<file path="src/rtl/riscv_cpu_pkg.sv">
// Shared types for the RV32 pipeline control path: controller FSM state
// encoding and EX operand forwarding select encoding.
package riscv_cpu_pkg;

    localparam int FWD_SEL_WIDTH = 2;

    typedef enum logic [1:0] {
        CTRL_RUN      = 2'd0,
        CTRL_FLUSH    = 2'd1,
        CTRL_MEM_WAIT = 2'd2
    } ctrl_state_e;

    typedef enum logic [FWD_SEL_WIDTH-1:0] {
        FWD_REG    = 2'd0,
        FWD_EX_MEM = 2'd1,
        FWD_MEM_WB = 2'd2
    } fwd_sel_e;

endpackage

</file>
<file path="src/rtl/pipeline_ctrl_fwd_unit.sv">
// Forwarding compare for one EX source operand. The MEM-stage producer wins
// over the WB-stage producer, and register x0 is never forwarded.
module fwd_unit
    import riscv_cpu_pkg::*;
#(
    parameter int ADDR_WIDTH = 5
) (
    input  logic [ADDR_WIDTH-1:0]    rs_i,
    input  logic                     mem_valid_i,
    input  logic                     mem_reg_we_i,
    input  logic [ADDR_WIDTH-1:0]    mem_rd_i,
    input  logic                     wb_valid_i,
    input  logic                     wb_reg_we_i,
    input  logic [ADDR_WIDTH-1:0]    wb_rd_i,
    output logic [FWD_SEL_WIDTH-1:0] sel_o
);

    logic mem_hit_s;
    logic wb_hit_s;

    // Pick the youngest in-flight producer of rs_i, falling back to the regfile
    always_comb begin
        mem_hit_s = mem_valid_i && mem_reg_we_i && (mem_rd_i != '0) && (mem_rd_i == rs_i);
        wb_hit_s  = wb_valid_i && wb_reg_we_i && (wb_rd_i != '0) && (wb_rd_i == rs_i);
        if (mem_hit_s) begin
            sel_o = FWD_EX_MEM;
        end else if (wb_hit_s) begin
            sel_o = FWD_MEM_WB;
        end else begin
            sel_o = FWD_REG;
        end
    end

endmodule

</file>
<file path="src/rtl/pipeline_ctrl.sv">
// Hazard and sequencing controller for the 5-stage RV32 pipeline.
// Priority each cycle: data-memory stall > redirect > load-use.
// Outputs are Mealy (state + inputs); the registers are state, return,
// flush_cnt, to_cnt and mem_err.
// Optional build macro PIPE_CTRL_PERF_EN adds stall/redirect event counters.
module pipeline_ctrl
    import riscv_cpu_pkg::*;
#(
    parameter int ADDR_WIDTH    = 5,
    parameter int FETCH_LATENCY = 1,
    parameter int MEM_TIMEOUT   = 16
) (
    input  logic                     clk_i,
    input  logic                     rst_i,
    input  logic                     id_valid_i,
    input  logic                     id_rs1_used_i,
    input  logic                     id_rs2_used_i,
    input  logic [ADDR_WIDTH-1:0]    id_rs1_i,
    input  logic [ADDR_WIDTH-1:0]    id_rs2_i,
    input  logic                     ex_valid_i,
    input  logic                     ex_reg_we_i,
    input  logic                     ex_is_load_i,
    input  logic [ADDR_WIDTH-1:0]    ex_rs1_i,
    input  logic [ADDR_WIDTH-1:0]    ex_rs2_i,
    input  logic [ADDR_WIDTH-1:0]    ex_rd_i,
    input  logic                     mem_valid_i,
    input  logic                     mem_reg_we_i,
    input  logic                     mem_req_i,
    input  logic                     mem_ready_i,
    input  logic [ADDR_WIDTH-1:0]    mem_rd_i,
    input  logic                     wb_valid_i,
    input  logic                     wb_reg_we_i,
    input  logic [ADDR_WIDTH-1:0]    wb_rd_i,
    input  logic                     redirect_i,
    output logic                     pc_stall_o,
    output logic                     id_stall_o,
    output logic                     ex_stall_o,
    output logic                     mem_stall_o,
    output logic                     id_flush_o,
    output logic                     ex_bubble_o,
    output logic                     wb_bubble_o,
    output logic [FWD_SEL_WIDTH-1:0] fwd_a_sel_o,
    output logic [FWD_SEL_WIDTH-1:0] fwd_b_sel_o,
    output logic                     mem_err_o,
    output logic [1:0]               state_o
`ifdef PIPE_CTRL_PERF_EN
    ,
    output logic [31:0]              stall_cycles_o,
    output logic [31:0]              flush_events_o
`endif
);

    localparam int TO_W = $clog2(MEM_TIMEOUT + 1);
    localparam logic [TO_W-1:0] TO_MAX    = TO_W'(MEM_TIMEOUT);
    localparam logic [TO_W-1:0] TO_ERR    = TO_W'(MEM_TIMEOUT - 1);
    localparam logic [2:0]      FL_RELOAD = (FETCH_LATENCY > 0) ? 3'(FETCH_LATENCY - 1) : 3'd0;

    ctrl_state_e     state_q, state_d;
    logic            ret_q, ret_d;           // 1 = return to FLUSH after MEM_WAIT
    logic [2:0]      flush_cnt_q, flush_cnt_d;
    logic [TO_W-1:0] to_cnt_q, to_cnt_d;
    logic            mem_err_q, mem_err_d;

    ctrl_state_e eff_state_s;                // state the pipeline resumes in
    logic        mem_stall_s;
    logic        redirect_acc_s;
    logic        load_use_s;
    logic        lu_match_s;

    logic [FWD_SEL_WIDTH-1:0] fwd_a_raw_s;
    logic [FWD_SEL_WIDTH-1:0] fwd_b_raw_s;

    fwd_unit #(.ADDR_WIDTH(ADDR_WIDTH)) u_fwd_a (
        .rs_i         (ex_rs1_i),
        .mem_valid_i  (mem_valid_i),
        .mem_reg_we_i (mem_reg_we_i),
        .mem_rd_i     (mem_rd_i),
        .wb_valid_i   (wb_valid_i),
        .wb_reg_we_i  (wb_reg_we_i),
        .wb_rd_i      (wb_rd_i),
        .sel_o        (fwd_a_raw_s)
    );

    fwd_unit #(.ADDR_WIDTH(ADDR_WIDTH)) u_fwd_b (
        .rs_i         (ex_rs2_i),
        .mem_valid_i  (mem_valid_i),
        .mem_reg_we_i (mem_reg_we_i),
        .mem_rd_i     (mem_rd_i),
        .wb_valid_i   (wb_valid_i),
        .wb_reg_we_i  (wb_reg_we_i),
        .wb_rd_i      (wb_rd_i),
        .sel_o        (fwd_b_raw_s)
    );

    // Hazard classification with memory > redirect > load-use priority
    always_comb begin
        mem_stall_s = mem_valid_i && mem_req_i && !mem_ready_i;
        if (state_q == CTRL_MEM_WAIT) begin
            eff_state_s = ret_q ? CTRL_FLUSH : CTRL_RUN;
        end else begin
            eff_state_s = state_q;
        end
        lu_match_s = id_valid_i && ex_valid_i && ex_reg_we_i && ex_is_load_i &&
                     (ex_rd_i != '0) &&
                     ((id_rs1_used_i && (id_rs1_i == ex_rd_i)) ||
                      (id_rs2_used_i && (id_rs2_i == ex_rd_i)));
        redirect_acc_s = !mem_stall_s && redirect_i;
        // ID holds a discarded fetch in FLUSH, so load-use only counts in RUN
        load_use_s = !mem_stall_s && !redirect_i && (eff_state_s == CTRL_RUN) && lu_match_s;
    end

    // Drive per-stage controls; everything is quiet while reset is held
    always_comb begin
        if (rst_i) begin
            pc_stall_o  = 1'b0;
            id_stall_o  = 1'b0;
            ex_stall_o  = 1'b0;
            mem_stall_o = 1'b0;
            id_flush_o  = 1'b0;
            ex_bubble_o = 1'b0;
            wb_bubble_o = 1'b0;
            fwd_a_sel_o = FWD_REG;
            fwd_b_sel_o = FWD_REG;
        end else begin
            pc_stall_o  = mem_stall_s || load_use_s;
            id_stall_o  = mem_stall_s || load_use_s;
            ex_stall_o  = mem_stall_s;
            mem_stall_o = mem_stall_s;
            id_flush_o  = !mem_stall_s && (redirect_acc_s || (eff_state_s == CTRL_FLUSH));
            ex_bubble_o = redirect_acc_s || load_use_s;
            wb_bubble_o = mem_stall_s;
            fwd_a_sel_o = fwd_a_raw_s;
            fwd_b_sel_o = fwd_b_raw_s;
        end
        mem_err_o = mem_err_q;
        state_o   = state_q;
    end

    // Next-state logic for the RUN / FLUSH / MEM_WAIT sequencer
    always_comb begin
        state_d     = state_q;
        ret_d       = ret_q;
        flush_cnt_d = flush_cnt_q;
        to_cnt_d    = to_cnt_q;
        mem_err_d   = mem_err_q;
        if (mem_stall_s) begin
            state_d = CTRL_MEM_WAIT;
            if (state_q == CTRL_MEM_WAIT) begin
                if (to_cnt_q != TO_MAX) begin
                    to_cnt_d = to_cnt_q + TO_W'(1);
                end else begin
                    to_cnt_d = to_cnt_q;
                end
                if (to_cnt_q == TO_ERR) begin
                    mem_err_d = 1'b1;
                end else begin
                    mem_err_d = mem_err_q;
                end
            end else begin
                ret_d    = (state_q == CTRL_FLUSH);
                to_cnt_d = '0;
            end
        end else if (redirect_i) begin
            if (FETCH_LATENCY > 0) begin
                state_d     = CTRL_FLUSH;
                flush_cnt_d = FL_RELOAD;
            end else begin
                state_d     = CTRL_RUN;
                flush_cnt_d = flush_cnt_q;
            end
        end else if (eff_state_s == CTRL_FLUSH) begin
            if (flush_cnt_q == 3'd0) begin
                state_d = CTRL_RUN;
            end else begin
                state_d     = CTRL_FLUSH;
                flush_cnt_d = flush_cnt_q - 3'd1;
            end
        end else begin
            state_d = CTRL_RUN;
        end
    end

    // Controller state registers
    always_ff @(posedge clk_i or posedge rst_i) begin
        if (rst_i) begin
            state_q     <= CTRL_RUN;
            ret_q       <= 1'b0;
            flush_cnt_q <= 3'd0;
            to_cnt_q    <= '0;
            mem_err_q   <= 1'b0;
        end else begin
            state_q     <= state_d;
            ret_q       <= ret_d;
            flush_cnt_q <= flush_cnt_d;
            to_cnt_q    <= to_cnt_d;
            mem_err_q   <= mem_err_d;
        end
    end

`ifdef PIPE_CTRL_PERF_EN
    logic [31:0] stall_cycles_q;
    logic [31:0] flush_events_q;

    // Free-running wrap-around event counters for stalled PC cycles and redirects
    always_ff @(posedge clk_i or posedge rst_i) begin
        if (rst_i) begin
            stall_cycles_q <= 32'd0;
            flush_events_q <= 32'd0;
        end else begin
            stall_cycles_q <= stall_cycles_q + {31'd0, pc_stall_o};
            flush_events_q <= flush_events_q + {31'd0, redirect_acc_s};
        end
    end

    assign stall_cycles_o = stall_cycles_q;
    assign flush_events_o = flush_events_q;
`endif

endmodule

</file>
<file path="config.mk">
export PLATFORM = ihp-sg13g2
export DESIGN_NAME = pipeline_ctrl
export DESIGN_NICKNAME = d
export VERILOG_FILES = /design/src/rtl/riscv_cpu_pkg.sv /design/src/rtl/pipeline_ctrl_fwd_unit.sv /design/src/rtl/pipeline_ctrl.sv
export SDC_FILE = /design/constraint.sdc
export NUM_CORES = 1
export LEC_CHECK = 0
export BUFFER_PORTS_ARGS = -buffer_cell sg13g2_buf_2
export CORE_MARGIN = 20
export CORE_UTILIZATION = 30
export CTS_CLUSTER_DIAMETER = 80
export DETAILED_ROUTE_END_ITERATION = 8
export GPL_ROUTABILITY_DRIVEN = 0
export PLACE_DENSITY = 0.52
export SETUP_SLACK_MARGIN = 0.1
export SKIP_CTS_REPAIR_TIMING = 1
export SYNTH_ARGS = -nofsm -noshare
export SYNTH_HDL_FRONTEND = slang
export SYNTH_SLANG_ARGS = --single-unit
export TNS_END_PERCENT = 100
</file>
<file path="constraint.sdc">
create_clock -name clk_i -period 2.65 [get_ports clk_i]
set_clock_uncertainty 0.1 [all_clocks]
set_input_delay 0.265 -clock clk_i [delete_from_list [all_inputs] [get_ports clk_i]]
set_output_delay 0.265 -clock clk_i [all_outputs]
set_load 0.005 [all_outputs]
</file>
==> results of run 1 <==
==> area by class of cell <==
cell class / instances / share of cell area (%)
Multi-Input combinational cell: 108 / 48.8
Sequential cell: 12 / 23.8
Timing Repair Buffer: 65 / 23.7
Inverter: 9 / 1.98
Clock buffer: 3 / 1.76
==> worst max-delay path: stages <==
cell      delay, ns
buf_2          0.05
nand3b_1       0.25
buf_1          0.20
inv_1          0.06
nand2_1        0.08
o21ai_1        0.08
buf_2          0.11
==> synthesized netlist by cell type <==
cell type and count:
a21o_1 4, a21oi_1 5, a22oi_1 1, and2_1 6, and3_1 1, and4_1 1, buf_1 3, buf_2 1
dfrbpq_1 12, inv_1 9, mux2_1 1, nand2_1 8, nand2b_1 4, nand2b_2 1, nand3_1 4, nand3b_1 3
nand4_1 4, nor2_1 4, nor2b_1 2, nor3_1 7, nor3_2 1, nor4_1 8, o21ai_1 9, or2_1 3
or4_1 1, xnor2_1 9, xor2_1 21
==> where the power goes <==
part	internal, uW	switching, uW
clock network	41.7	38.5
logic	46.6	38.4
registers	251	3.73
total	339	80.6
==> registers in the layout, summed over array words and instances, names as in the netlist <==
register     count
ret_q            1
state_o          2
mem_err_o        1
to_cnt_q         5
flush_cnt_q      3
==> per-layer routing <==
layer   wire [um]  up-vias
Metal3       2280       10
Metal5          0        -
Metal2       2750      488
Metal1          -      595
Metal4         26        0
==> stage by stage <==
stage,std cells,util (%)
after floorplan,133,-
final,197,41.6
after CTS,197,41.6
after global routing,197,41.6
after global placement,194,40.8
after detailed placement,194,40.8
==> worst max-delay path by stage <==
stage,endpoint,cells past startpoint,slack (ns)
final,pc_stall_o,7,1.18
after global routing,id_stall_o,7,1.05
after CTS,id_stall_o,7,1.15
after floorplan,pc_stall_o,5,1.31
after detailed placement,id_stall_o,7,1.15
after global placement,pc_stall_o,7,1.18
==> kinds of logic after synthesis <==
kind of cell / after synthesis
simple gates: 58
xor+xnor: 30
compound gates: 19
buf+inv: 13
flops: 12
mux: 1
==> results.json, run 1 <==
{
  "relSlewSlack_pct": 89.4,
  "worstSetupStartpoint": "mem_ready_i",
  "post_syn_nets": 183,
  "clock_tree_from_tritoncts": "done",
  "hold_violations": 0,
  "crit-reg2reg-capture": "to_cnt_q[2]",
  "area_growth_syn_to_layout_pct": 31.9,
  "chip_width_um": 119,
  "drt_first_pass_iters": 4,
  "power_density_mw_per_mm2": 170,
  "routedWlPerCell_um": 25.6,
  "num_rows": 20,
  "synth_cell_type_count": 27,
  "final_common_cell": "buf_2",
  "slew_viol_final": 0,
  "port-buffer-count": 63,
  "end_kind": "output pin",
  "reg2reg_slack_ns": 1.57,
  "seq_area_um2": 588,
  "num-nets-final": 249,
  "final_cell_area_mm2": 0.00247,
  "synthesis.instances": 133,
  "largest_driver_fanout_on_the_critical_path": 8,
  "global_route.peak_usage_layer": "Metal2",
  "start_kind": "input port",
  "timing.critical_path.required_ns": 2.29,
  "complex_gate_fraction_of_the_synthesized_area_pct": 10.1,
  "clk_latency_ns": 0.17,
  "design_power_total_uw": 420,
  "post_synth_mux_area_share_pct": 0.968,
  "setup-violations-final": 0,
  "hold-path-cell-count": 1,
  "rr_worst_depth": 4,
  "core_region_area_mm2": 0.00595,
  "grt_pass1_vias": 1182,
  "synth_top_area_share_pct": 31.4,
  "regToRegStartpoint": "state_o[1]",
  "final.hold.worst_slack_ns": 0.204,
  "finalCritPeriodShare_pct": 55.5,
  "die-height_um": 119,
  "cts.clk_slew.worst_paths_ns": 0.04,
  "final_layout_size_suffix_gt1_share_pct": 34.5,
  "layout.cells.most_common_list": "buf_2 (63), xor2_1 (21), dfrbpq_1 (12)",
  "global_route.usage.metal4_pct": 0,
  "pins_over_their_fanout_limit": 0,
  "detail_route.drc_violations": 0,
  "multi_input_area_mm2": 0.00121,
  "design.die.area_mm2": 0.0142,
  "yosysSeqAreaShare_pct": 31.4,
  "netlist.top_cell.by_area": "dfrbpq_1",
  "dpl.hpwl_um": 4470,
  "cts_num_sinks": 12,
  "largest_family_of_logic_cells_by_synthesized_area": "simple AND/OR/NAND/NOR gates",
  "drt-initial-drc-count": 24,
  "hold_path_end": "flush_cnt_q[2]",
  "yosys-top-cells-area": "dfrbpq_1 (31%), xor2_1 (16%), xnor2_1 (7.0%)",
  "setup-tns-final_ns": 0,
  "dr_total_vias": 1093,
  "layout_min_cycle_time_ns": 1.47,
  "post_synth_instance_area_mm2": 0.00187,
  "insertedDiodeCount": 0,
  "antenna_violating_nets_remaining": 0,
  "grt_setup_unrepaired": "no",
  "h-tree-depth": 1,
  "dp_slack_ns": 1.15,
  "grt_antenna_before_repair": 0,
  "yosys_warnings": 1,
  "cp.arrival_ns": 1.10,
  "status": "completed",
  "timing_worst_slew_pin_value_ns": 0.267,
  "p_leak_uw": 0.227,
  "grt_max_degree": 9,
  "placed_cell_area_mm2": 0.00243,
  "grt_usage_pct": 4.90,
  "hold_path_startpoint": "flush_cnt_q[2]",
  "synth-simple-area-share_pct": 30.1,
  "number_of_vias_per_cell": 5.55,
  "top_level_ports": 64,
  "cts-buffers-inserted": 3,
  "max-cap-violations": 0,
  "global_route_wire_length_before_repair_um": 7550,
  "grt.overflow.total": 0,
  "floorplan.initialDensity_pct": 31.5,
  "peakVddDrop_uv": 858,
  "timing.final.ws_setup_ns": 1.18,
  "cts.path.max_buffers": 2,
  "avgSynthCellArea_um2": 14.1,
  "cts-root-buf": "buf_4",
  "grt_use_metal2_pct": 12.2,
  "drt_wl_total_um": 5050,
  "synthesis_stage_register_bit_count": 12,
  "post_synth_xor_area_fraction_pct": 23.2,
  "timing.setup.critical_path_class": "in -> out",
  "holdCritPathClass": "reg -> reg",
  "gr-usage-metal3_pct": 7.92,
  "fmax_mhz": 680,
  "number_of_tapcells": 0,
  "layout.filler_cells": 400
}
(Power assumes the default switching activity.)
==> run 2: changes to the inputs <==
Settings changed: PLACE_DENSITY 0.52 to 0.54.
Clock period 2.65 ns to 1.24 ns, I/O delays scaled along.
==> run 2 against run 1 <==
Compared with the run above:
- via count down 1.1%
- hold slack lost 0.11 ns
- clock-buffer cell count unchanged
- sequential share of layout area decreased by 0.79 points
- critical endpoint unchanged
==> results.json, run 2 (synthesized netlist as in run 1, its figures left out) <==
{
  "h-tree-depth": 1,
  "status": "completed",
  "hold_violations": 0,
  "fmax_mhz": 941,
  "die-height_um": 119,
  "pins_over_their_fanout_limit": 0,
  "top_level_ports": 64,
  "cts-root-buf": "buf_4",
  "dp_slack_ns": 0.0961,
  "drt_wl_total_um": 5090,
  "global_route.peak_usage_layer": "Metal2",
  "placed_cells": 197,
  "final_common_cell": "buf_2",
  "peakVddDrop_uv": 3690,
  "cpMaxStageDelayCell": "dfrbpq_2",
  "detail_route.drc_violations": 0,
  "global_route.usage.metal4_pct": 0,
  "clock_tree_from_tritoncts": "done",
  "largest_reg_flops": 5,
  "antenna_violating_nets_remaining": 0,
  "grt_use_metal2_pct": 12.9,
  "routedWlPerCell_um": 25.1,
  "timing.setup.critical_path_class": "reg -> out",
  "fin_cells": 203,
  "crit_chain": "nor3_2 -> nand4_1 -> o21ai_1 -> buf_2",
  "gr-usage-metal3_pct": 7.52,
  "insertedDiodeCount": 0,
  "core_region_area_mm2": 0.00595,
  "cpPeakStageDelay_ns": 0.21,
  "final.hold.worst_slack_ns": 0.0938,
  "chip_width_um": 119,
  "worstSetupStartpoint": "state_o[0]",
  "hold_path_startpoint": "mem_req_i",
  "layout_min_cycle_time_ns": 1.06,
  "setup-violations-final": 0,
  "finalCritPeriodShare_pct": 85.7,
  "area_growth_syn_to_layout_pct": 37.8,
  "timing_worst_slew_pin_value_ns": 0.220,
  "setup-tns-final_ns": 0,
  "grt_setup_unrepaired": "no",
  "cts.clk_slew.worst_paths_ns": 0.04,
  "relSlewSlack_pct": 91.2,
  "clk_latency_ns": 0.17,
  "number_of_tapcells": 0,
  "grt_antenna_before_repair": 0,
  "holdCritPathClass": "in -> reg",
  "power_density_mw_per_mm2": 352,
  "grt_pass1_vias": 1178,
  "layout.cells.most_common_list": "buf_2 (63), xor2_1 (21)",
  "cts_num_sinks": 12,
  "cp.arrival_ns": 0.84,
  "largest_driver_fanout_on_the_critical_path": 5,
  "design.die.area_mm2": 0.0142,
  "num-nets-final": 255,
  "floorplan.initialDensity_pct": 31.5,
  "dr_total_vias": 1081,
  "port-buffer-count": 63,
  "worstPathBufferInverterCount": 1,
  "cts-buffers-inserted": 3,
  "timing.critical_path.required_ns": 1.02,
  "grt_usage_pct": 4.93,
  "drt-initial-drc-count": 29,
  "cts.path.max_buffers": 2,
  "cp_top_family": "simple AND/OR/NAND/NOR gates",
  "dpl.hpwl_um": 4480,
  "grt.overflow.total": 0,
  "slew_viol_final": 0,
  "design_power_total_uw": 908,
  "num_rows": 20,
  "end_kind": "output pin",
  "registers.top_by_ff_count": "to_cnt_q",
  "global_route_wire_length_before_repair_um": 7590,
  "p_leak_uw": 0.220,
  "number_of_vias_per_cell": 5.33,
  "timing.final.ws_setup_ns": 0.177,
  "start_kind": "flip-flop",
  "regToRegStartpoint": "state_o[1]",
  "final_layout_size_suffix_gt1_share_pct": 38.4,
  "drt_first_pass_iters": 4,
  "max-cap-violations": 0,
  "grt_max_degree": 9
}
==> run 2: changes by cell type in the layout (fill, tap and decap cells not counted), moves of 3 or more <==
cell | previous run | this run
nor4_1 | 8 | 4
nor4_2 | 0 | 4
buf_1 | 2 | 8
dfrbpq_1 | 12 | 9
dfrbpq_2 | 0 | 3
==> run 2: worst reg2reg max path, stage by stage, from the launching register on <==
cell	delay [ns]
dfrbpq_2	0.21
nor2b_1	0.22
nand2b_2	0.15
nor3_1	0.13
a21o_1	0.09
==> run 2: area by class of cell <==
class / instances / area [um^2]
timing repair buffer: 71 / 630
sequential: 12 / 593
multi-input combinational: 108 / 1270
inverter: 9 / 49.0
clock buffer: 3 / 43.5
fill: 400 / 3370
==> run 2: per-stage QoR <==
step | area, um^2 | utilization, %
finish | 2580 | 43.4
global route | 2580 | 43.4
CTS | 2490 | 41.9
detailed placement | 2450 | 41.2
global placement | 2450 | 41.2
floorplan | 1870 | -
==> run 2: path summary, 6_finish.rpt <==
check                      cells after the start           to  slack (ns)
hold / removal                                 3   state_o[1]        0.09
min in group asynchronous                      3  to_cnt_q[3]        0.28
max in group asynchronous                      3  to_cnt_q[2]        0.64
setup / recovery                               4   pc_stall_o        0.18
hold reg to reg                                2        ret_q        0.21
setup reg to reg                               4  to_cnt_q[0]        0.22
==> run 2: per-layer routing <==
metal,wire (um),vias up
Metal5,0,-
Metal4,25,0
Metal3,2020,8
Metal2,3040,468
Metal1,-,605
==> run 2: where the power goes <==
part / total (uW) / switching (uW) / internal (uW)
clock: 166 / 77.0 / 88.9
combinational: 194 / 89.1 / 105
sequential: 548 / 8.89 / 539
==> run 3: changes to the inputs <==
Settings changed: CORE_UTILIZATION 30 to 40, PLACE_DENSITY 0.54 to 0.7.
==> run 3 against run 2 <==
Compared with the run above:
- combinational power shrank 3%
- hold slack lost 0.035 ns
- utilization grew 14 points
- final cell count shrank 0.99%
- largest cell class unchanged
==> results.json, run 3 (synthesized netlist as in run 1, its figures left out) <==
{
  "status": "completed",
  "cp.arrival_ns": 0.88,
  "dpl.hpwl_um": 4320,
  "setup-tns-final_ns": 0,
  "grt_usage_pct": 5.85,
  "final_layout_size_suffix_gt1_share_pct": 36.8,
  "grt_pass1_vias": 1181,
  "fmax_mhz": 909,
  "area_growth_syn_to_layout_pct": 34.1,
  "floorplan.initialDensity_pct": 42.8,
  "layout.cells.most_common_list": "buf_2 (66), xor2_1 (21)",
  "switching_share_of_power_pct": 19.8,
  "routed-wl-metal4_um": 110,
  "setup-violations-final": 0,
  "grt_setup_unrepaired": "yes",
  "num_rows": 17,
  "die-height_um": 108,
  "slew_viol_final": 0,
  "share_clk_of_total_power_pct": 14.5,
  "wl_metal3_um": 1880,
  "number_of_tapcells": 0,
  "detail_route.drc_violations": 0,
  "insertedDiodeCount": 0,
  "core_region_area_mm2": 0.00438,
  "final_common_cell": "buf_2",
  "sequential_power_share_pct": 63.6,
  "cts.path.max_buffers": 2,
  "largest_driver_fanout_on_the_critical_path": 5,
  "antenna_violating_nets_remaining": 0,
  "number_of_vias_per_cell": 5.66,
  "routedWlPerCell_um": 24.5,
  "largest_reg_flops": 5,
  "holdCritPathClass": "in -> reg",
  "cts-root-buf": "buf_2",
  "cts_num_sinks": 12,
  "top_level_ports": 64,
  "relSlewSlack_pct": 91.6,
  "power_frac_comb_pct": 22.0,
  "drt_first_pass_iters": 4,
  "h-tree-depth": 1,
  "registers.top_by_ff_count": "to_cnt_q",
  "drt_wl_total_um": 4930,
  "design.die.area_mm2": 0.0118,
  "pins_over_their_fanout_limit": 0,
  "dp_slack_ns": 0.144,
  "design_power_total_uw": 856,
  "hold_violations": 0,
  "drt-initial-drc-count": 77,
  "grt_max_degree": 8,
  "cts.clk_slew.worst_paths_ns": 0.07,
  "timing_worst_slew_pin_value_ns": 0.210,
  "num-nets-final": 253,
  "peakVddDrop_uv": 1200,
  "max-cap-violations": 0,
  "timing.setup.critical_path_class": "reg -> out",
  "start_kind": "flip-flop",
  "p_leak_uw": 0.131,
  "clk_latency_ns": 0.17,
  "end_kind": "output pin",
  "power_density_mw_per_mm2": 341,
  "grt_antenna_before_repair": 0,
  "switching_power_uw": 170,
  "p_int_uw": 686,
  "final.hold.worst_slack_ns": 0.0584,
  "grt.overflow.total": 0,
  "timing.final.ws_setup_ns": 0.139,
  "timing.critical_path.required_ns": 1.02,
  "cts-buffers-inserted": 3,
  "clock_tree_from_tritoncts": "done",
  "wl_metal2_um": 2940,
  "global_route_wire_length_before_repair_um": 7740,
  "chip_width_um": 108,
  "port-buffer-count": 63,
  "layout_min_cycle_time_ns": 1.10,
  "finalCritPeriodShare_pct": 88.8,
  "dr_total_vias": 1137,
  "final_util_pct": 57.4
}
## run 3: cell types whose count changed in the layout (fill, tap and decap cells not counted)
cell	before	now
nor4_1	4	7
a21oi_1	4	5
buf_1	8	6
a21oi_2	1	0
nor4_2	4	1
buf_4	3	0
buf_2	63	66
## run 3: metal layers
metal,up-vias,part of all wire [%],global-route usage [%]
Metal4,0,2.2,0
Metal3,29,38,7.92
Metal5,-,0,0
Metal1,600,-,-
Metal2,508,60,16.7
## run 3: cell type report
type                            count  area [um^2]
Fill cell                         250         1870
Timing Repair Buffer               69          615
Sequential cell                    12          593
Clock buffer                        3         27.2
Inverter                            9         49.0
Multi-Input combinational cell    108         1230
## run 3: power groups by stage
stage / logic (uW) / clock network [uW] / registers (uW)
after CTS: 184 / 125 / 541
after floorplan: 86.9 / 0 / 549
final: 188 / 124 / 544
after global placement: 178 / 0 / 551
after detailed placement: 184 / 0 / 551
after global routing: 206 / 140 / 544
## run 3: final timing paths
| kind | startpoint | endpoint | slack [ns] | cells after the start |
|---|---|---|---|---|
| setup / recovery | state_o[0] | pc_stall_o | 0.14 | 4 |
| hold / removal | mem_req_i | state_o[1] | 0.06 | 3 |
| setup reg to reg | state_o[1] | to_cnt_q[1] | 0.28 | 5 |
| hold reg to reg | mem_err_o | mem_err_o | 0.22 | 1 |
| max in group asynchronous | rst_i | flush_cnt_q[1] | 0.44 | 4 |
| min in group asynchronous | rst_i | to_cnt_q[2] | 0.32 | 3 |
## run 3: stage by stage
stage	cells	instance area [um^2]
floorplan	133	1870
global placement	197	2450
detailed placement	197	2450
CTS	200	2480
global route	201	2510
finish	201	2510
## run 3: worst max-delay path, stage by stage (launching register included)
cell,delay (ns)
dfrbpq_2,0.22
nor3_2,0.10
nand4_1,0.14
o21ai_1,0.14
buf_2,0.11
